<file path="src/rtl/alu_mul_sequencer_pkg.sv">
// alu_mul_sequencer_pkg: shared Alu op codes, flag bit positions and sequencer state encoding.
package alu_mul_sequencer_pkg;

    localparam logic [6:0] ALU_OP_NOP = 7'b0000000;
    localparam logic [6:0] ALU_OP_ADD = 7'b0000001;
    localparam logic [6:0] ALU_OP_SUB = 7'b0000010;
    localparam logic [6:0] ALU_OP_AND = 7'b0000100;
    localparam logic [6:0] ALU_OP_OR  = 7'b0001000;
    localparam logic [6:0] ALU_OP_XOR = 7'b0010000;
    localparam logic [6:0] ALU_OP_SHL = 7'b0100000;
    localparam logic [6:0] ALU_OP_SHR = 7'b1000000;

    localparam int FLAG_CARRY = 0;
    localparam int FLAG_ZERO  = 1;

    typedef enum logic [1:0] {
        ST_IDLE  = 2'd0,
        ST_ADD   = 2'd1,
        ST_SHIFT = 2'd2,
        ST_DONE  = 2'd3
    } seq_state_e;

endpackage

</file>
<file path="src/rtl/alu_mul_sequencer.sv">
// alu_mul_sequencer: 8x8 -> 16-bit shift-add multiplier that borrows the shared Alu for each add.
module alu_mul_sequencer
    import alu_mul_sequencer_pkg::*;
#(
    parameter bit SKIP_ZERO = 1'b0
) (
    input  logic        clk,
    input  logic        rst_n,
    input  logic        start,
    input  logic [7:0]  mcand,
    input  logic [7:0]  mplier,
    output logic        busy,
    output logic        done,
    output logic [15:0] product,
    output logic        pzero,
    output logic [7:0]  alu_a,
    output logic [7:0]  alu_b,
    output logic [7:0]  alu_fi,
    output logic [6:0]  alu_op,
    input  logic [7:0]  alu_d,
    input  logic [7:0]  alu_fo
);

    seq_state_e  state_q, state_d;
    logic [7:0]  hi_q, hi_d;
    logic [7:0]  lo_q, lo_d;
    logic [7:0]  mc_q, mc_d;
    logic        c_q, c_d;
    logic [2:0]  cnt_q, cnt_d;
    logic [15:0] product_q, product_d;
    logic        pzero_q, pzero_d;
    logic        done_q, done_d;
    logic        unused_fo;

    assign unused_fo = ^alu_fo[7:1];

    always_ff @(posedge clk or negedge rst_n) begin
        if (!rst_n) begin
            state_q   <= ST_IDLE;
            hi_q      <= '0;
            lo_q      <= '0;
            mc_q      <= '0;
            c_q       <= 1'b0;
            cnt_q     <= '0;
            product_q <= '0;
            pzero_q   <= 1'b1;
            done_q    <= 1'b0;
        end else begin
            state_q   <= state_d;
            hi_q      <= hi_d;
            lo_q      <= lo_d;
            mc_q      <= mc_d;
            c_q       <= c_d;
            cnt_q     <= cnt_d;
            product_q <= product_d;
            pzero_q   <= pzero_d;
            done_q    <= done_d;
        end
    end

    // With SKIP_ZERO the ADD cycle is bypassed whenever the next multiplier bit is 0.
    always_comb begin
        state_d = state_q;
        case (state_q)
            ST_IDLE:  if (start) state_d = (SKIP_ZERO && !mplier[0]) ? ST_SHIFT : ST_ADD;
            ST_ADD:   state_d = ST_SHIFT;
            ST_SHIFT: state_d = (cnt_q == 3'd7) ? ST_DONE :
                                (SKIP_ZERO && !lo_q[1]) ? ST_SHIFT : ST_ADD;
            default:  state_d = ST_IDLE;
        endcase
    end

    // {c,hi,lo} forms the 17-bit running product; the Alu carry lands in c before the shift.
    always_comb begin
        hi_d      = hi_q;
        lo_d      = lo_q;
        mc_d      = mc_q;
        c_d       = c_q;
        cnt_d     = cnt_q;
        product_d = product_q;
        pzero_d   = pzero_q;
        done_d    = 1'b0;
        case (state_q)
            ST_IDLE: begin
                if (start) begin
                    hi_d  = '0;
                    lo_d  = mplier;
                    mc_d  = mcand;
                    c_d   = 1'b0;
                    cnt_d = '0;
                end
            end
            ST_ADD: begin
                hi_d = alu_d;
                c_d  = alu_fo[FLAG_CARRY];
            end
            ST_SHIFT: begin
                hi_d  = {c_q, hi_q[7:1]};
                lo_d  = {hi_q[0], lo_q[7:1]};
                c_d   = 1'b0;
                cnt_d = cnt_q + 3'd1;
            end
            default: begin
                product_d = {hi_q, lo_q};
                pzero_d   = ~|{hi_q, lo_q};
                done_d    = 1'b1;
            end
        endcase
    end

    always_comb begin
        alu_op = (state_q == ST_ADD) ? ALU_OP_ADD : ALU_OP_NOP;
        alu_a  = (state_q == ST_ADD) ? hi_q : 8'h00;
        alu_b  = (state_q == ST_ADD && lo_q[0]) ? mc_q : 8'h00;
        alu_fi = 8'h00;
        busy   = (state_q != ST_IDLE);
    end

    assign done    = done_q;
    assign product = product_q;
    assign pzero   = pzero_q;

endmodule

</file>
<file path="config.mk">
export PLATFORM = asap7
export DESIGN_NAME = alu_mul_sequencer
export DESIGN_NICKNAME = d
export VERILOG_FILES = /design/src/rtl/alu_mul_sequencer_pkg.sv /design/src/rtl/alu_mul_sequencer.sv
export SDC_FILE = /design/constraint.sdc
export NUM_CORES = 1
export LEC_CHECK = 0
export ABC_AREA = 1
export BUFFER_PORTS_ARGS = -buffer_cell BUFx2_ASAP7_75t_R
export CAP_MARGIN = 25
export CORE_MARGIN = 1
export CORE_UTILIZATION = 46
export CORNER = TC
export CTS_CLUSTER_DIAMETER = 8
export DETAILED_ROUTE_END_ITERATION = 16
export HOLD_SLACK_MARGIN = 5.0
export PLACE_DENSITY = 0.72
export SETUP_SLACK_MARGIN = 2.0
export SYNTH_ARGS = -nofsm -noshare
export SYNTH_HDL_FRONTEND = slang
export SYNTH_SLANG_ARGS = --single-unit
export TNS_END_PERCENT = 30
</file>
<file path="constraint.sdc">
# times in ps, capacitances in fF
create_clock -name clk -period 379 [get_ports clk]
set_clock_uncertainty 10 [all_clocks]
set_input_delay 0 -clock clk [delete_from_list [all_inputs] [get_ports clk]]
set_output_delay 0 -clock clk [all_outputs]
set_load 1 [all_outputs]
</file>
==> impl_metrics.yaml, run 1 <==
yosys:
  ys_seq_area_share_pct: 46.4
  synthesis.area_um2: 39.2
  ys_seq_elements: 48
  yosys_warnings: 1
  avgSynthCellArea_um2: 0.138
  synth_cells: 284
  synth_cell_types: 27
clock_tree:
  cts_tree: "built"
  worstSkewPairLatency_ps: 58
  clkSlewWorstSetupHoldPaths_ps: 44
  ctsHtreeMaxLevel: 2
  cts_resized: 0
  clock_sinks: 48
  ctsLongestPathBuffers: 2
  numCtsBuffers: 5
  clockRootBuffer: "BUFx2"
worst_setup_path:
  worst_ep_arrival_time_ps: 355
  crit_chain: "NOR2x2 -> NAND2x1 -> OAI21x1 -> BUFx2 -> AOI21x1 -> BUFx2"
  crit_path_end: "lo_q[3]"
  path_max_fanout: 20
  path_depth: 6
  cp_num_buf_inv: 2
  crit_path_frequent_cell: "BUFx2"
  r2r_start: "state_q[1]"
  cp-startpoint: "state_q[1]"
  reg2reg_to: "lo_q[3]"
  r2r_slack_ps: 55
  slowest_delay_ps: 107
  cp-start-kind: "flip-flop"
  crit_required_ps: 410
  worst_setup_path_end_kind: "flip-flop"
  cpLargestDelayFamily: "simple AND/OR/NAND/NOR gates"
  worst-setup-path-type: "reg2reg"
  cpMaxStageDelayCell: "DFFASRHQNx1"
  worstRegToRegCells: 6
drt:
  drc_errors: 0
  wl_m3_um: 395
  first_pass_iters: 2
  drt_iter0_markers: 38
  routed-via-count: 3047
  m2_length_um: 268
  routedWlPerCell_um: 1.38
  m4WireLength_um: 82
  top_layer_used: "M5"
  viasPerCell: 5.37
  wl_um: 781
  antenna_left: 0
grt:
  grt_usage_pct: 8.00
  grt_max_degree: 48
  grt_pass1_wl_um: 1320
  grt_pass1_vias: 3063
  grt_overflow: 0
timing:
  worst_pin_slew_ps: 204
  whs_ps: 7.45
  final_hold_viol_count: 0
  rsz0062_at_grt: "false"
  max_freq_ghz: 3.09
  setup-violations-final: 0
  slew_headroom_pct: 36.2
  maxSlewViolCount: 0
  fin_setup_tns_ps: 0
  fin_crit_sh_pct: 85.4
  layout_min_cycle_time_ps: 324
pwr:
  combPwrFrac_pct: 55.0
  seqPwrFrac_pct: 35.9
  p_sw_share_pct: 41.9
  p_int_w: 0.000472
  power.total_w: 0.000813
  power_leakage_nw: 36.4
  vdd_drop_max_v: 0.00532
  switchingPower_w: 0.000340
  power.density_nw_per_um2: 14900
  clockPowerShare_pct: 9.0
final_layout:
  final_cell_area_um2: 54.6
  antenna_cells: 0
  nets: 535
  final_cells: 567
  syn_to_final_growth_pct: 39.5
  regArea_um2: 18.2
  multiInputGateArea_um2: 15.5
  drive_gt1_share_pct: 39.3
  fill_cells: 470
die:
  core_um2: 81.8
  dieArea_um2: 126
  num_rows: 33
  ioPinCount: 85
  start_util_pct: 47.9
  die_h_um: 11.2
  die_w_um: 11.2
place:
  dp_cells: 450
  place_area_um2: 46.0
  hpwl_um: 513
  io_buffers: 63
  gp_congestion: 0.521
worst_hold_path:
  hp-class: "in2async"
outcome:
  status: "finished clean"
flow_run:
  cap_violations: 0
## timing repair
item | 4_1_cts | 5_1_grt
hold endpoints to repair | 77 | 8
hold buffers | 102 | 7
setup buffers | 0 | 0
## worst min-delay path by stage
stage	from	to	slack (ps)	cells after the start
floorplan	rst_n	pzero	-37	0
global placement	mcand[6]	mc_q[6]	12	3
detailed placement	alu_d[4]	hi_q[4]	12	3
CTS	rst_n	pzero	-70	2
global route	mcand[1]	mc_q[1]	5	7
finish	rst_n	pzero	7	7
## tightest hold or removal path, cell delays in order
cell and delay, ps:
BUFx2 13, BUFx2 15, BUFx2 16, BUFx2 16, BUFx2 15, BUFx2 17
BUFx2 18
## cell families (layout without fill, tap and decap cells)
family / Yosys count / after routing / share of synthesized area (%)
compound gates: 64 / 64 / 18.5
other cells: 2 / 62 / 0.223
flops: 48 / 48 / 46.4
simple gates: 84 / 84 / 20.2
xor+xnor: 2 / 2 / 0.819
buf+inv: 84 / 241 / 13.8
## power by group through the flow
stage | registers, W | logic [W] | clock network [W]
global route | 0.000296 | 0.000473 | 0.0000781
CTS | 0.000292 | 0.000443 | 0.0000741
finish | 0.000292 | 0.000447 | 0.0000734
floorplan | 0.000288 | 0.000322 | 0
detailed placement | 0.000298 | 0.000372 | 0
global placement | 0.000297 | 0.000369 | 0
## layout by cell type (no fill, tap or decap), drive strengths merged, types with 14 or more instances in the layout
| cell type | Yosys | layout |
|---|---|---|
| BUF | 28 | 184 |
| INV | 56 | 57 |
| DFFASRHQN | 48 | 48 |
| TIEHI | 1 | 48 |
| NOR2 | 32 | 32 |
| NAND2 | 31 | 31 |
| OAI21 | 27 | 27 |
| AO21 | 17 | 17 |
| AND3 | 16 | 16 |
| TIELO | 1 | 14 |
## per-layer routing
| layer | vias to the layer above | global-route usage, % |
|---|---|---|
| M3 | 143 | 17.1 |
| M6 | 0 | 0 |
| M5 | 0 | 2.45 |
| M2 | 1637 | 15.9 |
| M1 | 1229 | - |
| M7 | - | 0 |
| M4 | 38 | 3.49 |
## cell type report
cell class                 instances  area share (%)
clock buffer                       7            1.12
clock inverter                     1           0.160
inverter                          56            4.72
multi-input combinational        150            28.3
sequential                        48            33.3
tap                               66            3.52
tie                               62            4.96
timing repair buffer             177            23.9
## through the flow
stage | worst slack, ps | utilization, %
final | 55.3 | 66.8
after global routing | 46.8 | 66.8
after CTS | 62.7 | 66.2
after detailed placement | 85.8 | 56.2
after global placement | 89.0 | 56.2
after floorplan | 134 | -
## cells in the mapped netlist
cell type    instances  share of area [%]
TIEHIx1              1               0.11
NAND2x2              2               0.74
TIELOx1              1               0.11
NOR3x1               2               0.82
BUFx12f              3                2.0
OR3x1                1               0.22
INVx8                1               0.37
BUFx3                5                1.1
AO21x1              17                3.8
INVx3                1               0.19
AOI22x1              8                3.0
XOR2x2               1               0.41
NAND2x1             29                6.5
NOR2x1              28                6.3
NAND3x1              1               0.41
DFFASRHQNx1         48                 46
INVx1               54                6.0
OAI21x1             27                8.0
OAI22x1              2               0.74
BUFx6f               2               0.74
XNOR2x2              1               0.41
BUFx2               18                3.3
AND3x1              16                3.6
OA21x2               1               0.26
AND2x2               1               0.22
AOI21x1              9                2.7
NOR2x2               4                1.5
## flip-flops by register name (all words and copies together) (netlist names)
signal and cells:
state_q 2, c_q 1, mc_q 8, product 16, cnt_q 3, pzero 1
lo_q 8, hi_q 8, done 1
Power figures use the tool's default switching activity.
==> run 2, diff against run 1 <==
- REMOVE_ABC_BUFFERS: default -> 1
==> impl_metrics.yaml, run 2 (same netlist as run 1, synthesis figures left out) <==
outcome:
  status: "finished clean"
timing:
  max_freq_ghz: 2.91
  whs_ps: 8.01
  fin_crit_sh_pct: 90.8
  maxSlewViolCount: 0
  final_hold_viol_count: 0
  layout_min_cycle_time_ps: 344
  setup-violations-final: 0
  worst_pin_slew_ps: 129
  rsz0062_at_grt: "false"
  slew_headroom_pct: 59.8
  fin_setup_tns_ps: 0
drt:
  antenna_left: 0
  viasPerCell: 5.42
  first_pass_iters: 2
  drc_errors: 0
  routedWlPerCell_um: 1.42
  drt_iter0_markers: 51
  routed-via-count: 3077
  wl_um: 806
die:
  dieArea_um2: 126
  die_w_um: 11.2
  ioPinCount: 85
  die_h_um: 11.2
  num_rows: 33
  core_um2: 81.8
  start_util_pct: 47.9
clock_tree:
  clkSlewWorstSetupHoldPaths_ps: 43
  ctsHtreeMaxLevel: 2
  clockRootBuffer: "BUFx2"
  worstSkewPairLatency_ps: 56
  numCtsBuffers: 5
  cts_tree: "built"
  clock_sinks: 48
  ctsLongestPathBuffers: 2
final_layout:
  antenna_cells: 0
  drive_gt1_share_pct: 39.4
  nets: 536
  final_cell_area_um2: 55.0
  multiInputGateArea_um2: 15.5
  largest_register_ffs: 16
  syn_to_final_growth_pct: 40.3
  regArea_um2: 18.2
  final_common_cell: "BUFx2"
  fill_cells: 425
  fin_util_pct: 67.2
  final_cell_mix: "BUFx2 (178), INVx1 (54), DFFASRHQNx1 (48), TIEHIx1 (48), NAND2x1 (29)"
worst_setup_path:
  crit_required_ps: 410
  cpMaxStageDelayCell: "DFFASRHQNx1"
  crit_path_frequent_cell: "BUFx2"
  worst_setup_path_end_kind: "flip-flop"
  crit_path_end: "lo_q[0]"
  worst_ep_arrival_time_ps: 376
  path_max_fanout: 22
  r2r_slack_ps: 35
  cp-startpoint: "state_q[1]"
  slowest_delay_ps: 117
  worstRegToRegCells: 6
  cpLargestDelayFamily: "simple AND/OR/NAND/NOR gates"
  cp_num_buf_inv: 2
  r2r_start: "state_q[1]"
  path_depth: 6
  reg2reg_to: "lo_q[0]"
  worst-setup-path-type: "reg2reg"
  cp-start-kind: "flip-flop"
  crit_chain: "NOR2x2 -> NAND2x1 -> OAI21x1 -> BUFx2 -> AOI21x1 -> BUFx2"
grt:
  grt_pass1_vias: 3038
  grt_pass1_wl_um: 1320
  grt_overflow: 0
  grt_max_degree: 26
  grt_usage_pct: 8.12
place:
  io_buffers: 63
  hpwl_um: 522
  place_area_um2: 46.0
  gp_congestion: 0.520
pwr:
  power.density_nw_per_um2: 15100
  power_leakage_nw: 36.9
  vdd_drop_max_v: 0.00439
worst_hold_path:
  hp-class: "in2reg"
flow_run:
  cap_violations: 0
[run 2: cell count changes in the layout (fill, tap and decap cells not counted)]
| cell | delta |
|---|---|
| INVx4 | -1 |
| BUFx10 | +2 |
[run 2: through the flow]
step	total power (W)	setup WS (ps)	instances
after floorplan	0.000572	76.4	316
after global placement	0.000665	77.8	450
after detailed placement	0.000669	76.8	450
after CTS	0.000826	39.0	562
after global routing	0.000863	24.6	568
final	0.000829	34.8	568
[run 2: repair_timing]
item	4_1_cts	5_1_grt
hold endpoints to repair	52	10
resized for setup	0	0
hold buffers	104	6
endpoints found under the setup margin	0	0
setup buffers	0	0
[run 2: worst min-delay path by stage]
stage,startpoint,end,slack [ps],cells after the start
2_1_floorplan,rst_n,pzero,-37,0
3_3_place_gp,rst_n,product[10],10,1
3_5_place_dp,rst_n,product[10],10,1
4_1_cts,mplier[1],lo_q[1],-52,3
5_1_grt,mcand[2],mc_q[2],7,7
6_report,mcand[2],mc_q[2],8,7
[run 2: worst register-to-register path, stage delays in order, from the launching register on]
cell	delay, ps
DFFASRHQNx1	117
NOR2x2	85
NAND2x1	44
OAI21x1	16
BUFx2	25
AOI21x1	11
BUFx2	22
[run 2: area by class of cell]
| cell class | count | area share [%] |
|---|---|---|
| clock buffer | 8 | 1.72 |
| tap | 66 | 3.50 |
| inverter | 56 | 4.70 |
| tie | 62 | 4.93 |
| sequential | 48 | 33.1 |
| timing repair buffer | 178 | 23.9 |
| multi-input combinational | 150 | 28.2 |
[run 2: layer usage]
| layer | global-route usage (%) | vias up | wire (µm) |
|---|---|---|---|
| M1 | - | 1231 | - |
| M2 | 16.8 | 1628 | 275 |
| M3 | 16.8 | 176 | 412 |
| M4 | 3.32 | 42 | 85 |
| M5 | 2.75 | 0 | 32 |
| M6 | 0 | 0 | 0 |
| M7 | 0 | - | 0 |
[run 2: where the power goes]
group | switching (W) | total, W | internal [W] | leakage, nW
clock | 0.0000477 | 0.0000921 | 0.0000444 | 1.19
sequential | 0.0000611 | 0.000297 | 0.000236 | 8.08
combinational | 0.000231 | 0.000440 | 0.000209 | 27.7
